===== src/rtl/id_ex_stage_pkg.sv =====
// Shared definitions for the ID/EX pipeline register.
//   - Default widths: N (operand/immediate), R (register address), CW (control word).
//   - Operand-mux select encoding, shared by operand A and operand B.
//   - REG_ZERO: the hard-wired zero register, which never takes part in forwarding.
package id_ex_stage_pkg;

  localparam int unsigned N  = 32;
  localparam int unsigned R  = 5;
  localparam int unsigned CW = 8;

  typedef enum logic [1:0] {
    FWD_RF    = 2'b00,  // register-file data
    FWD_EXMEM = 2'b01,  // EX/MEM ALU result
    FWD_MEMWB = 2'b10,  // MEM/WB writeback value
    FWD_IMM   = 2'b11   // immediate, operand B only
  } fwd_sel_e;

  localparam int unsigned REG_ZERO = 0;

endpackage


===== src/rtl/id_ex_stage_if.sv =====
// Bundle of the ID-side, hazard-side and EX-side signals of the ID/EX register.
//   master: decode/hazard logic (drives id_*, flush, hold, exmem_*; sees stall, ex_*)
//   slave : the id_ex_stage register itself
interface id_ex_stage_if #(
  parameter int unsigned N  = id_ex_stage_pkg::N,
  parameter int unsigned R  = id_ex_stage_pkg::R,
  parameter int unsigned CW = id_ex_stage_pkg::CW
);
  import id_ex_stage_pkg::*;

  // Decode side
  logic          id_valid;
  logic [R-1:0]  id_rs;
  logic [R-1:0]  id_rt;
  logic          id_uses_rs;
  logic          id_uses_rt;
  logic          id_alu_src_imm;
  logic [R-1:0]  id_rd;
  logic          id_reg_write;
  logic          id_mem_read;
  logic [N-1:0]  id_rs_data;
  logic [N-1:0]  id_rt_data;
  logic [N-1:0]  id_imm;
  logic [CW-1:0] id_ctrl;

  // Hazard/branch control and the instruction currently in EX/MEM
  logic          flush;
  logic          hold;
  logic          exmem_reg_write;
  logic [R-1:0]  exmem_rd;

  // Outputs
  logic          stall;
  logic          ex_valid;
  logic [N-1:0]  ex_rs_data;
  logic [N-1:0]  ex_rt_data;
  logic [N-1:0]  ex_imm;
  logic [R-1:0]  ex_rd;
  logic          ex_reg_write;
  logic          ex_mem_read;
  logic [CW-1:0] ex_ctrl;
  logic [1:0]    ex_fwd_a_sel;
  logic [1:0]    ex_fwd_b_sel;

  modport master (
    output id_valid, id_rs, id_rt, id_uses_rs, id_uses_rt, id_alu_src_imm, id_rd,
           id_reg_write, id_mem_read, id_rs_data, id_rt_data, id_imm, id_ctrl,
           flush, hold, exmem_reg_write, exmem_rd,
    input  stall, ex_valid, ex_rs_data, ex_rt_data, ex_imm, ex_rd, ex_reg_write,
           ex_mem_read, ex_ctrl, ex_fwd_a_sel, ex_fwd_b_sel
  );

  modport slave (
    input  id_valid, id_rs, id_rt, id_uses_rs, id_uses_rt, id_alu_src_imm, id_rd,
           id_reg_write, id_mem_read, id_rs_data, id_rt_data, id_imm, id_ctrl,
           flush, hold, exmem_reg_write, exmem_rd,
    output stall, ex_valid, ex_rs_data, ex_rt_data, ex_imm, ex_rd, ex_reg_write,
           ex_mem_read, ex_ctrl, ex_fwd_a_sel, ex_fwd_b_sel
  );

endinterface


===== src/rtl/id_ex_stage_fwd_sel_gen.sv =====
// Combinational forwarding-select generator for one EX operand.
//   uses_i            : the instruction in ID reads this source
//   src_i             : source register number
//   alu_src_imm_i     : operand is the immediate (honoured only when ImmOverride=1)
//   ex_*_i            : the instruction now in EX (it will sit in EX/MEM next cycle)
//   exmem_*_i         : the instruction now in EX/MEM (it will sit in MEM/WB next cycle)
//   sel_o             : select to be registered alongside the instruction
module id_ex_stage_fwd_sel_gen #(
  parameter int unsigned R           = id_ex_stage_pkg::R,
  parameter bit          ImmOverride = 1'b0
) (
  input  logic         uses_i,
  input  logic [R-1:0] src_i,
  input  logic         alu_src_imm_i,
  input  logic         ex_valid_i,
  input  logic         ex_reg_write_i,
  input  logic [R-1:0] ex_rd_i,
  input  logic         exmem_reg_write_i,
  input  logic [R-1:0] exmem_rd_i,
  output logic [1:0]   sel_o
);
  import id_ex_stage_pkg::*;

  logic src_nonzero;
  logic ex_hit;
  logic exmem_hit;

  assign src_nonzero = (src_i != R'(REG_ZERO));
  assign ex_hit      = ex_valid_i & ex_reg_write_i & (ex_rd_i == src_i) & src_nonzero;
  assign exmem_hit   = exmem_reg_write_i & (exmem_rd_i == src_i) & src_nonzero;

  // The EX instruction is younger than the EX/MEM one, so its value wins.
  always_comb begin
    sel_o = FWD_RF;
    if (ImmOverride && alu_src_imm_i) begin
      sel_o = FWD_IMM;
    end else if (uses_i && ex_hit) begin
      sel_o = FWD_EXMEM;
    end else if (uses_i && exmem_hit) begin
      sel_o = FWD_MEMWB;
    end
  end

endmodule


===== src/rtl/id_ex_stage.sv =====
// ID/EX pipeline register with load-use detection and registered forwarding selects.
//   clk_i  : clock, rising edge
//   rst_ni : synchronous active-low reset
//   bus    : id_ex_stage_if slave port (ID inputs, flush/hold, EX/MEM destination,
//            combinational stall, registered ex_* outputs and operand-mux selects)
// Update priority on each edge: reset > flush > hold > load-use bubble > load.
module id_ex_stage #(
  parameter int unsigned N  = id_ex_stage_pkg::N,
  parameter int unsigned R  = id_ex_stage_pkg::R,
  parameter int unsigned CW = id_ex_stage_pkg::CW
) (
  input  logic         clk_i,
  input  logic         rst_ni,
  id_ex_stage_if.slave bus
);
  import id_ex_stage_pkg::*;

  typedef struct packed {
    logic          valid;
    logic [N-1:0]  rs_data;
    logic [N-1:0]  rt_data;
    logic [N-1:0]  imm;
    logic [R-1:0]  rd;
    logic          reg_write;
    logic          mem_read;
    logic [CW-1:0] ctrl;
    logic [1:0]    fwd_a;
    logic [1:0]    fwd_b;
  } ex_reg_t;

  ex_reg_t ex_q, ex_d, id_pkt;

  logic [1:0] fwd_a_sel;
  logic [1:0] fwd_b_sel;
  logic       load_in_ex;
  logic       rs_hazard;
  logic       rt_hazard;
  logic       stall;

  id_ex_stage_fwd_sel_gen #(
    .R          (R),
    .ImmOverride(1'b0)
  ) u_fwd_a (
    .uses_i           (bus.id_uses_rs),
    .src_i            (bus.id_rs),
    .alu_src_imm_i    (1'b0),
    .ex_valid_i       (ex_q.valid),
    .ex_reg_write_i   (ex_q.reg_write),
    .ex_rd_i          (ex_q.rd),
    .exmem_reg_write_i(bus.exmem_reg_write),
    .exmem_rd_i       (bus.exmem_rd),
    .sel_o            (fwd_a_sel)
  );

  id_ex_stage_fwd_sel_gen #(
    .R          (R),
    .ImmOverride(1'b1)
  ) u_fwd_b (
    .uses_i           (bus.id_uses_rt),
    .src_i            (bus.id_rt),
    .alu_src_imm_i    (bus.id_alu_src_imm),
    .ex_valid_i       (ex_q.valid),
    .ex_reg_write_i   (ex_q.reg_write),
    .ex_rd_i          (ex_q.rd),
    .exmem_reg_write_i(bus.exmem_reg_write),
    .exmem_rd_i       (bus.exmem_rd),
    .sel_o            (fwd_b_sel)
  );

  // A load in EX cannot forward until it reaches MEM/WB's input, so a dependent
  // instruction in ID waits one cycle. rt only matters when B is not the immediate.
  assign load_in_ex = ex_q.valid & ex_q.mem_read & ex_q.reg_write &
                      (ex_q.rd != R'(REG_ZERO));
  assign rs_hazard  = bus.id_uses_rs & (bus.id_rs == ex_q.rd);
  assign rt_hazard  = bus.id_uses_rt & ~bus.id_alu_src_imm & (bus.id_rt == ex_q.rd);
  assign stall      = bus.id_valid & load_in_ex & (rs_hazard | rt_hazard) &
                      ~bus.flush & ~bus.hold;

  always_comb begin
    id_pkt           = '0;
    id_pkt.valid     = bus.id_valid;
    id_pkt.rs_data   = bus.id_rs_data;
    id_pkt.rt_data   = bus.id_rt_data;
    id_pkt.imm       = bus.id_imm;
    id_pkt.rd        = bus.id_rd;
    id_pkt.reg_write = bus.id_reg_write;
    id_pkt.mem_read  = bus.id_mem_read;
    id_pkt.ctrl      = bus.id_ctrl;
    id_pkt.fwd_a     = fwd_a_sel;
    id_pkt.fwd_b     = fwd_b_sel;
  end

  // A bubble is an all-zero slot: invalid, no write, no load, selects at FWD_RF.
  always_comb begin
    ex_d = ex_q;
    if (bus.flush) begin
      ex_d = '0;
    end else if (bus.hold) begin
      ex_d = ex_q;
    end else if (stall) begin
      ex_d = '0;
    end else begin
      ex_d = id_pkt;
    end
  end

  always_ff @(posedge clk_i) begin
    if (!rst_ni) begin
      ex_q <= '0;
    end else begin
      ex_q <= ex_d;
    end
  end

  assign bus.stall        = stall;
  assign bus.ex_valid     = ex_q.valid;
  assign bus.ex_rs_data   = ex_q.rs_data;
  assign bus.ex_rt_data   = ex_q.rt_data;
  assign bus.ex_imm       = ex_q.imm;
  assign bus.ex_rd        = ex_q.rd;
  assign bus.ex_reg_write = ex_q.reg_write;
  assign bus.ex_mem_read  = ex_q.mem_read;
  assign bus.ex_ctrl      = ex_q.ctrl;
  assign bus.ex_fwd_a_sel = ex_q.fwd_a;
  assign bus.ex_fwd_b_sel = ex_q.fwd_b;

endmodule


===== src/flat_wrapper.sv =====
// flat-port wrapper written by rule: the top's interface ports become plain ports
module id_ex_stage_flat import id_ex_stage_pkg::*;
#(
  parameter int unsigned N  = id_ex_stage_pkg::N,
  parameter int unsigned R  = id_ex_stage_pkg::R,
  parameter int unsigned CW = id_ex_stage_pkg::CW
)
  (clk_i, rst_ni, bus_id_valid, bus_id_rs, bus_id_rt, bus_id_uses_rs, bus_id_uses_rt, bus_id_alu_src_imm, bus_id_rd, bus_id_reg_write, bus_id_mem_read, bus_id_rs_data, bus_id_rt_data, bus_id_imm, bus_id_ctrl, bus_flush, bus_hold, bus_exmem_reg_write, bus_exmem_rd, bus_stall, bus_ex_valid, bus_ex_rs_data, bus_ex_rt_data, bus_ex_imm, bus_ex_rd, bus_ex_reg_write, bus_ex_mem_read, bus_ex_ctrl, bus_ex_fwd_a_sel, bus_ex_fwd_b_sel);
  id_ex_stage_if #(.N(N), .R(R), .CW(CW)) bus_i ();
  input  logic clk_i;
  input  logic rst_ni;
  input wire logic [$bits(bus_i.id_valid)-1:0] bus_id_valid;
  input wire logic [$bits(bus_i.id_rs)-1:0] bus_id_rs;
  input wire logic [$bits(bus_i.id_rt)-1:0] bus_id_rt;
  input wire logic [$bits(bus_i.id_uses_rs)-1:0] bus_id_uses_rs;
  input wire logic [$bits(bus_i.id_uses_rt)-1:0] bus_id_uses_rt;
  input wire logic [$bits(bus_i.id_alu_src_imm)-1:0] bus_id_alu_src_imm;
  input wire logic [$bits(bus_i.id_rd)-1:0] bus_id_rd;
  input wire logic [$bits(bus_i.id_reg_write)-1:0] bus_id_reg_write;
  input wire logic [$bits(bus_i.id_mem_read)-1:0] bus_id_mem_read;
  input wire logic [$bits(bus_i.id_rs_data)-1:0] bus_id_rs_data;
  input wire logic [$bits(bus_i.id_rt_data)-1:0] bus_id_rt_data;
  input wire logic [$bits(bus_i.id_imm)-1:0] bus_id_imm;
  input wire logic [$bits(bus_i.id_ctrl)-1:0] bus_id_ctrl;
  input wire logic [$bits(bus_i.flush)-1:0] bus_flush;
  input wire logic [$bits(bus_i.hold)-1:0] bus_hold;
  input wire logic [$bits(bus_i.exmem_reg_write)-1:0] bus_exmem_reg_write;
  input wire logic [$bits(bus_i.exmem_rd)-1:0] bus_exmem_rd;
  output wire logic [$bits(bus_i.stall)-1:0] bus_stall;
  output wire logic [$bits(bus_i.ex_valid)-1:0] bus_ex_valid;
  output wire logic [$bits(bus_i.ex_rs_data)-1:0] bus_ex_rs_data;
  output wire logic [$bits(bus_i.ex_rt_data)-1:0] bus_ex_rt_data;
  output wire logic [$bits(bus_i.ex_imm)-1:0] bus_ex_imm;
  output wire logic [$bits(bus_i.ex_rd)-1:0] bus_ex_rd;
  output wire logic [$bits(bus_i.ex_reg_write)-1:0] bus_ex_reg_write;
  output wire logic [$bits(bus_i.ex_mem_read)-1:0] bus_ex_mem_read;
  output wire logic [$bits(bus_i.ex_ctrl)-1:0] bus_ex_ctrl;
  output wire logic [$bits(bus_i.ex_fwd_a_sel)-1:0] bus_ex_fwd_a_sel;
  output wire logic [$bits(bus_i.ex_fwd_b_sel)-1:0] bus_ex_fwd_b_sel;
  assign bus_i.id_valid = bus_id_valid;
  assign bus_i.id_rs = bus_id_rs;
  assign bus_i.id_rt = bus_id_rt;
  assign bus_i.id_uses_rs = bus_id_uses_rs;
  assign bus_i.id_uses_rt = bus_id_uses_rt;
  assign bus_i.id_alu_src_imm = bus_id_alu_src_imm;
  assign bus_i.id_rd = bus_id_rd;
  assign bus_i.id_reg_write = bus_id_reg_write;
  assign bus_i.id_mem_read = bus_id_mem_read;
  assign bus_i.id_rs_data = bus_id_rs_data;
  assign bus_i.id_rt_data = bus_id_rt_data;
  assign bus_i.id_imm = bus_id_imm;
  assign bus_i.id_ctrl = bus_id_ctrl;
  assign bus_i.flush = bus_flush;
  assign bus_i.hold = bus_hold;
  assign bus_i.exmem_reg_write = bus_exmem_reg_write;
  assign bus_i.exmem_rd = bus_exmem_rd;
  assign bus_stall = bus_i.stall;
  assign bus_ex_valid = bus_i.ex_valid;
  assign bus_ex_rs_data = bus_i.ex_rs_data;
  assign bus_ex_rt_data = bus_i.ex_rt_data;
  assign bus_ex_imm = bus_i.ex_imm;
  assign bus_ex_rd = bus_i.ex_rd;
  assign bus_ex_reg_write = bus_i.ex_reg_write;
  assign bus_ex_mem_read = bus_i.ex_mem_read;
  assign bus_ex_ctrl = bus_i.ex_ctrl;
  assign bus_ex_fwd_a_sel = bus_i.ex_fwd_a_sel;
  assign bus_ex_fwd_b_sel = bus_i.ex_fwd_b_sel;
  id_ex_stage #(.N(N), .R(R), .CW(CW)) u_core (.clk_i(clk_i), .rst_ni(rst_ni), .bus(bus_i));
endmodule

===== config.mk =====
export PLATFORM = ihp-sg13g2
export DESIGN_NAME = id_ex_stage_flat
export DESIGN_NICKNAME = d
export VERILOG_FILES = /design/src/rtl/id_ex_stage_pkg.sv /design/src/rtl/id_ex_stage_if.sv /design/src/rtl/id_ex_stage_fwd_sel_gen.sv /design/src/rtl/id_ex_stage.sv /design/src/flat_wrapper.sv
export SDC_FILE = /design/constraint.sdc
export NUM_CORES = 1
export LEC_CHECK = 0
export BUFFER_PORTS_ARGS = -buffer_cell sg13g2_buf_2
export CORE_MARGIN = 20
export CORE_UTILIZATION = 55
export CTS_BUF_LIST = sg13g2_buf_4 sg13g2_buf_8
export DETAILED_ROUTE_END_ITERATION = 8
export GPL_TIMING_DRIVEN = 0
export PLACE_DENSITY = 0.84
export SETUP_SLACK_MARGIN = 0.05
export SLEW_MARGIN = 5
export SYNTH_ARGS = -nofsm -noshare
export SYNTH_HDL_FRONTEND = slang
export SYNTH_HIERARCHICAL = 1
export SYNTH_SLANG_ARGS = --single-unit
export TNS_END_PERCENT = 50

===== constraint.sdc =====
create_clock -name clk_i -period 2 [get_ports clk_i]
set_input_delay 0.6 -clock clk_i [delete_from_list [all_inputs] [get_ports clk_i]]
set_output_delay 0.6 -clock clk_i [all_outputs]
set_load 0.01 [all_outputs]

After elaboration in Yosys (flattened, before gate mapping)
Index checks and enable logic that the tools add are counted.
{ "totals": {"word_cells": 54, "out_inout_bits": 117, "in_bits": 135, "ff_bits": 116} }
{ "classes": {"bitwise": 24, "n_mux": 6, "eq_ne": 6, "n_reduce_logical": 8} }
{ "op_table": {"columns": ["operator", "count"], "rows": [
  ["$mux 116", 1],
  ["$eq 5x5->1", 6],
  ["$and 1x1->1", 19],
  ["$reduce_bool 5->1", 3],
  ["$mux 2", 5],
  ["$logic_and 1x1->1", 4],
  ["$not 1->1", 4],
  ["$reduce_or 2->1", 1],
  ["$or 1x1->1", 1]
]} }

Depth between registers and ports, before layout
Gate-level depths: netlist of the first run.
{ "depth": {"ltp_word": 8, "depth_mapped": 7, "depth_no_buf": 7} }

Cells and area by module
Netlist of the first run, hierarchy kept.
{ "modules_own_cells": {"columns": ["mod", "instances", "area_per_inst_um2", "seq_area_each_um2", "cells_per_inst"], "rows": [
  ["id_ex_stage", 1, 13961.8, 5682.7, 840],
  ["id_ex_stage_fwd_sel_gen (u_core.u_fwd_b)", 1, 263.1, 0.0, 20],
  ["id_ex_stage_fwd_sel_gen (u_core.u_fwd_a)", 1, 226.8, 0.0, 18]
]} }

Worst setup path after synthesis of the first run
OpenSTA, ideal clock, no wires.
{ "synth_timing": {"path_type": "in2out", "startpoint": "input port bus_id_valid", "endpoint": "output port bus_stall", "required_ns": 1.400, "cell_stages": 7, "path_slack_ns": 0.141, "arrival_time_ns": 1.259, "path_buffers": 3, "path_cell_list": "nand4_1 -> nor3_2 -> buf_8 -> buf_8 -> buf_2 -> nand2_1 -> nor2_1"} }
{ "synth_between": {"elab_chain_cells": 4} }
{ "synth_rtl": {"columns": ["item", "line_no", "source"], "rows": [
  ["start, declared", "flat_wrapper.sv:12", "input wire logic [$bits(bus_i.id_valid)-1:0] bus_id_valid;"],
  ["$and 1x1->1 (3 in a row)", "id_ex_stage.sv:76", "assign stall = bus.id_valid & load_in_ex & (rs_hazard | rt_hazard) &"],
  ["$and 1x1->1", "id_ex_stage.sv:77", "~bus.flush & ~bus.hold;"],
  ["end, declared", "flat_wrapper.sv:29", "output wire logic [$bits(bus_i.stall)-1:0] bus_stall;"]
]} }
Every way passes these cells.

Worst setup path after layout of the first run
{ "layout_timing": {"startpoint": "input port bus_id_rt[4]", "endpoint": "output port bus_stall"} }
{ "layout_between": {"elab_chain_cells": 6} }
{ "layout_rtl": {"columns": ["item", "line_no", "source"], "rows": [
  ["start, declared", "flat_wrapper.sv:14", "input wire logic [$bits(bus_i.id_rt)-1:0] bus_id_rt;"],
  ["$eq 5x5->1", "id_ex_stage.sv:75", "assign rt_hazard = bus.id_uses_rt & ~bus.id_alu_src_imm & (bus.id_rt == ex_q.rd);"],
  ["$and 1x1->1", "id_ex_stage.sv:75", null],
  ["$or 1x1->1", "id_ex_stage.sv:76", null],
  ["$and 1x1->1 (2 in a row)", "id_ex_stage.sv:76", null],
  ["$and 1x1->1", "id_ex_stage.sv:77", null]
]} }
Every way passes these cells.

==> results by group, run 1 <==
Outcome
  • Run status: complete, but fails checks
  • Failing checks: fanout limit, setup timing

Critical path
  • Data arrival, critical path: 1.45 ns
  • Worst R2R Path Depth: 11
  • Crit-path slowest cell: nor4_2
  • Crit path largest cell delay: 0.19 ns
  • Crit end category: primary output
  • Critical Path Stages: 9
  • Buffer and inverter count on the worst path: 5
  • Critical Path RT: 1.40 ns
  • Crit start category: primary input
  • Critical path, cell by cell: buf_8 -> xor2_1 -> nor4_2 -> buf_8 -> buf_16 -> buf_16 -> a22oi_1 -> nor2_2 -> buf_2
  • CP delay by family, top: buffers and inverters
  • Worst-path fanout max: 6
  • Crit Path Class: in -> out

Placement
  • Pre-CTS setup slack: -0.7851 ns
  • IO Port Bufs: 250
  • Dpl cell area: 18380 um2
  • Routability cong.: 0.5835
  • Hpwl dp: 31320 um

STA
  • Worst-margin pin slew: 0.2579 ns
  • Endpoints failing setup: 1
  • Final worst slack: -0.04701 ns
  • WHS: 0.3881 ns
  • Hold Vio Cnt, Final: 0
  • Relative slew slack: 0.8971
  • Final worst path period share: 1.024
  • Fmax: 488.5 MHz
  • Pins Over Slew Limit: 0
  • Max-fanout violation count: 1
  • Post-route minimum period: 2.047 ns
  • Clk_skew: 0.008426 ns
  • Unrepaired setup endpoints after global routing: yes

Route
  • DR WL Metal4: 3525 um
  • Iteration-0 DRC Markers: 813
  • Wire length per cell: 29.45 um
  • Post-route ant nets: 0
  • DRC viols: 0
  • Metal3 routed WL: 18190 um
  • Vias per cell: 6.233
  • Pre-antenna DRT Iters: 5
  • Final WL: 42960 um
  • Post-route Metal2 wirelength: 21210 um
  • Via count: 9094

Worst hold path
  • Worst hold path depth: 2
  • Hold Crit Class: reg -> reg

Global routing
  • Metal2 Usage GRT: 0.3418
  • Antenna violations before repair: 0
  • Gr ovfl total: 0
  • Gr busiest metal: Metal2
  • GR Util Metal3: 0.2001
  • GRT Metal4 Usage: 0.01496
  • Overall Global Routing Usage: 0.1347
  • First-pass GRT wire length: 63430 um
  • Vias in the first global route: 9027
  • Largest net degree at the start of global routing: 17

Clock network
  • Clock buffer depth: 3
  • CTS Buf Count: 49
  • Clock Pin Slew Worst Setup and Hold Paths: 0.02 ns
  • CTS Root Cell: buf_8
  • TritonCTS clock tree: built
  • Num Clock Sinks: 116
  • H-tree Lvls: 5
  • Clock latency at the later pin of the worst-skew pair: 0.31 ns

Cells and area
  • Finished Cell Area: 20670 um2
  • Final #Nets: 1584
  • Number of diodes: 0
  • Ratio of cells with drive above 1 in the final layout: 0.2831
  • Fill count: 1044
  • Final core utilization: 0.8049
  • Area Growth Syn to Fin: 43.10%

Pwr
  • Leakage: 499.2 nW
  • PD cells: 340.8 nW/um2
  • Worst vdd ir: 5.552 mV

Die
  • Core ar.: 25680 um2
  • # Taps: 0
  • Initial core utilization: 0.5625
  • IO Pins: 252
  • DIE WIDTH: 202.1 um
  • Die span in y: 202.1 um
  • Die area: 40830 um2
  • Rows: 42

Synth
  • Avg Cell Area, Syn: 16.47 um2
  • Synthesized area: 14440 um2
  • Yosys Warn Count: 6
  • Post-synthesis cell count: 877

Flow run
  • Max-Cap Viols: 0
-- routing by layer --
layer   share of wire  vias to the layer above
Metal1              -                     4434
Metal2           0.49                     4132
Metal3           0.42                      514
Metal4          0.082                       14
Metal5        0.00088                        -
-- final cells by class --
class,count,area [um2],share of cell area
plain buffers,115,1764,0.08532
clock buffers,49,1156,0.05592
clock inverters,12,65.32,0.003160
inverters,2,10.89,0.0005267
multi-input cells,641,7129,0.3449
flip-flops and latches,116,5692,0.2754
tie cells,116,841.9,0.04073
repair buffers,408,4012,0.1941
-- metrics by stage --
step | power (mW) | TNS [ns] | std cells
final | 7.045 | -0.04701 | 1459
after global routing | 7.267 | -0.08917 | 1459
after global placement | 4.179 | -0.09367 | 1242
after detailed placement | 4.262 | -28.82 | 1357
after CTS | 7.011 | -0.09052 | 1444
after floorplan | 3.853 | 0 | 992
-- placed cells by master, fill, tap and decap left out --
cell type  instances
a21o_1             1
a21oi_1          116
a221oi_1         116
a22oi_1            1
and2_1           118
and3_1             1
buf_1            172
buf_16            22
buf_2            274
buf_4             28
buf_8             76
dfrbpq_1         111
dfrbpq_2           5
inv_1             14
nand2_2            1
nand2b_1           2
nand3_1          118
nand4_1            5
nor2_1             1
nor2_2             1
nor2b_1            1
nor3_1             2
nor3_2             2
nor4_1             2
nor4_2             4
o21ai_1            1
or3_1            117
or4_1              1
tiehi            116
xnor2_1           15
xor2_1            15
-- path summary, 6_finish.rpt --
path / startpoint / endpoint / slack (ns)
setup / recovery: bus_id_rt[4] / bus_stall / -0.05
setup reg to reg: u_core/bus.ex_rd[4] / u_core/bus.ex_rt_data[24] / 0.14
hold reg to reg: u_core/bus.ex_rt_data[5] / u_core/bus.ex_rt_data[5] / 0.39
hold / removal: u_core/bus.ex_rt_data[5] / u_core/bus.ex_rt_data[5] / 0.39
-- sequential cells by signal, indices dropped and copies added (netlist names) --
signal,count
u_core/bus.ex_rt_data,32
u_core/bus.ex_imm,32
u_core/bus.ex_rs_data,32
u_core/bus.ex_rd,5
u_core/bus.ex_reg_write,1
u_core/bus.ex_fwd_b_sel,2
u_core/bus.ex_fwd_a_sel,2
u_core/bus.ex_valid,1
u_core/bus.ex_mem_read,1
u_core/bus.ex_ctrl,8
-- worst min-delay path, stage by stage, from the launching register on --
cell and delay (ns):
dfrbpq_1 0.18, and2_1 0.08, or3_1 0.07
-- power breakdown --
part / internal, mW / switching, mW
combinational: 0.493 / 0.528
clock: 1.81 / 0.860
sequential: 3.31 / 0.0466
total: 5.61 / 1.44
-- repair_timing --
action	CTS	global route
hold buffers	0	0
cloned	0	0
resized for setup	85	24
endpoints found under the setup margin	43	40
setup buffers	27	22
pin swaps	13	8
Power figures use the tool's default switching activity.
==> run 2: changes to the inputs <==
Settings changed: SETUP_SLACK_MARGIN 0.05 to not set.
==> results by group, run 2 (synthesis gave the netlist of run 1 again) <==
Outcome
  • Run status: complete, but fails checks
  • Failing checks: fanout limit, setup timing

Critical path
  • Crit start category: primary input
  • Critical Path RT: 1.40 ns
  • Data arrival, critical path: 1.42 ns
  • Worst-path fanout max: 4
  • R2R setup slack: 0.09 ns
  • R2r startpoint: u_core/bus.ex_rd[3]
  • Crit end category: primary output
  • Critical path origin: bus_id_rs[3]
  • Crit Path Class: in -> out

Cells and area
  • Final core utilization: 0.7929
  • Commonest cells after routing, fill and taps aside: buf_2 (271), buf_1 (166), nand3_1 (118), and2_1 (117), or3_1 (117)
  • Final #Nets: 1569
  • Final Non-Filler Cells: 1444
  • Ratio of cells with drive above 1 in the final layout: 0.2805
  • Number of diodes: 0
  • Area Growth Syn to Fin: 40.96%
  • Fill count: 1094
  • Commonest non-fill, non-tap cell in the layout: buf_2

Route
  • Vias per cell: 6.192
  • Post-route ant nets: 0
  • Final WL: 42180 um
  • Wire length per cell: 29.21 um
  • Pre-antenna DRT Iters: 5
  • DRC viols: 0
  • Iteration-0 DRC Markers: 730
  • Via count: 8941

Placement
  • Routability cong.: 0.5835
  • IO Port Bufs: 250
  • Hpwl dp: 31320 um
  • Dpl cells: 1357

Flow run
  • Max-Cap Viols: 0

Pwr
  • Leakage: 504.3 nW
  • Worst vdd ir: 4.807 mV
  • PD cells: 345.2 nW/um2
  • Total power: 7.029 mW

STA
  • Relative slew slack: 0.8651
  • Final worst slack: -0.01559 ns
  • Post-route minimum period: 2.016 ns
  • Hold Vio Cnt, Final: 0
  • Max-fanout violation count: 1
  • Setup TNS: -0.01559 ns
  • Unrepaired setup endpoints after global routing: yes
  • Final worst path period share: 1.008
  • Endpoints failing setup: 1
  • Fmax: 496.1 MHz
  • Worst-margin pin slew: 0.3382 ns
  • Clk_skew: 0.008751 ns
  • WHS: 0.3881 ns
  • Pins Over Slew Limit: 0

Clock network
  • CTS Buf Count: 49
  • TritonCTS clock tree: built
  • Num Clock Sinks: 116
  • H-tree Lvls: 5
  • Clock Pin Slew Worst Setup and Hold Paths: 0.02 ns
  • Clock latency at the later pin of the worst-skew pair: 0.31 ns
  • CTS Root Cell: buf_8
  • Clock buffer depth: 3

Die
  • Die span in y: 202.1 um
  • IO Pins: 252
  • Die area: 40830 um2
  • Core ar.: 25680 um2
  • # Taps: 0
  • Initial core utilization: 0.5625
  • Rows: 42
  • DIE WIDTH: 202.1 um

Global routing
  • Largest net degree at the start of global routing: 17
  • Overall Global Routing Usage: 0.1337
  • Antenna violations before repair: 0
  • Gr ovfl total: 0
  • Vias in the first global route: 9027
  • First-pass GRT wire length: 63030 um

Worst hold path
  • Min-delay src: u_core/bus.ex_rt_data[5]
  • Hold Crit Class: reg -> reg
==> run 2: cell count changes in the layout (fill, tap and decap cells not counted), moves of 3 or more <==
cell    before  now
buf_1      172  166
buf_16      22   15
buf_2      274  271
buf_4       28   22
buf_8       76   83
==> run 2: area by class of cell <==
class                      instances  area (um2)  share of cell area
inverter                           2       10.89           0.0005347
tie                              116       841.9             0.04135
sequential                       116        5692              0.2795
clock inverter                    12       65.32            0.003208
buffer                           111        1640             0.08056
multi-input combinational        641        7131              0.3502
timing repair buffer             397        3825              0.1878
clock buffer                      49        1156             0.05676
==> run 2: where the power goes <==
group          internal (mW)  switching, mW  total (mW)
clock network           1.81          0.860        2.67
registers               3.31         0.0462        3.36
logic                  0.482          0.525        1.01
total                   5.60           1.43        7.03
==> run 2: through the flow <==
step / worst slack, ns / instance area, um2
4_1_cts: -0.09052 / 20450
6_report: -0.01559 / 20360
3_3_place_gp: -0.09367 / 17550
5_1_grt: -0.06305 / 20360
3_5_place_dp: -0.7851 / 18380
2_1_floorplan: 0.1408 / 15280
==> run 2: repair_timing <==
action / in CTS / in global routing
setup endpoints to repair: 32 / 27
cloned: 0 / 0
gates resized for setup: 81 / 18
hold buffers: 0 / 0
setup buffers: 24 / 14
pin swaps: 13 / 9
endpoints found under the hold margin: 0 / 0
==> run 2: path summary, 6_finish.rpt <==
path / endpoint / cells past startpoint
worst max-delay path: bus_stall / 8
worst min-delay path: u_core/bus.ex_rt_data[5] / 2
worst max register to register: u_core/bus.ex_rt_data[24] / 11
worst min register to register: u_core/bus.ex_rt_data[5] / 2
==> run 2: critical path: stages <==
cell and delay (ns):
buf_16 0.06, xor2_1 0.11, nor4_2 0.22, buf_8 0.13, buf_16 0.07, a22oi_1 0.07, nor2_2 0.06, buf_2 0.09
==> run 2: layer usage <==
layer,global-route usage,routed length (um)
Metal2,0.3389,21330
Metal3,0.1983,17880
Metal4,0.01539,2963
Metal5,0,11
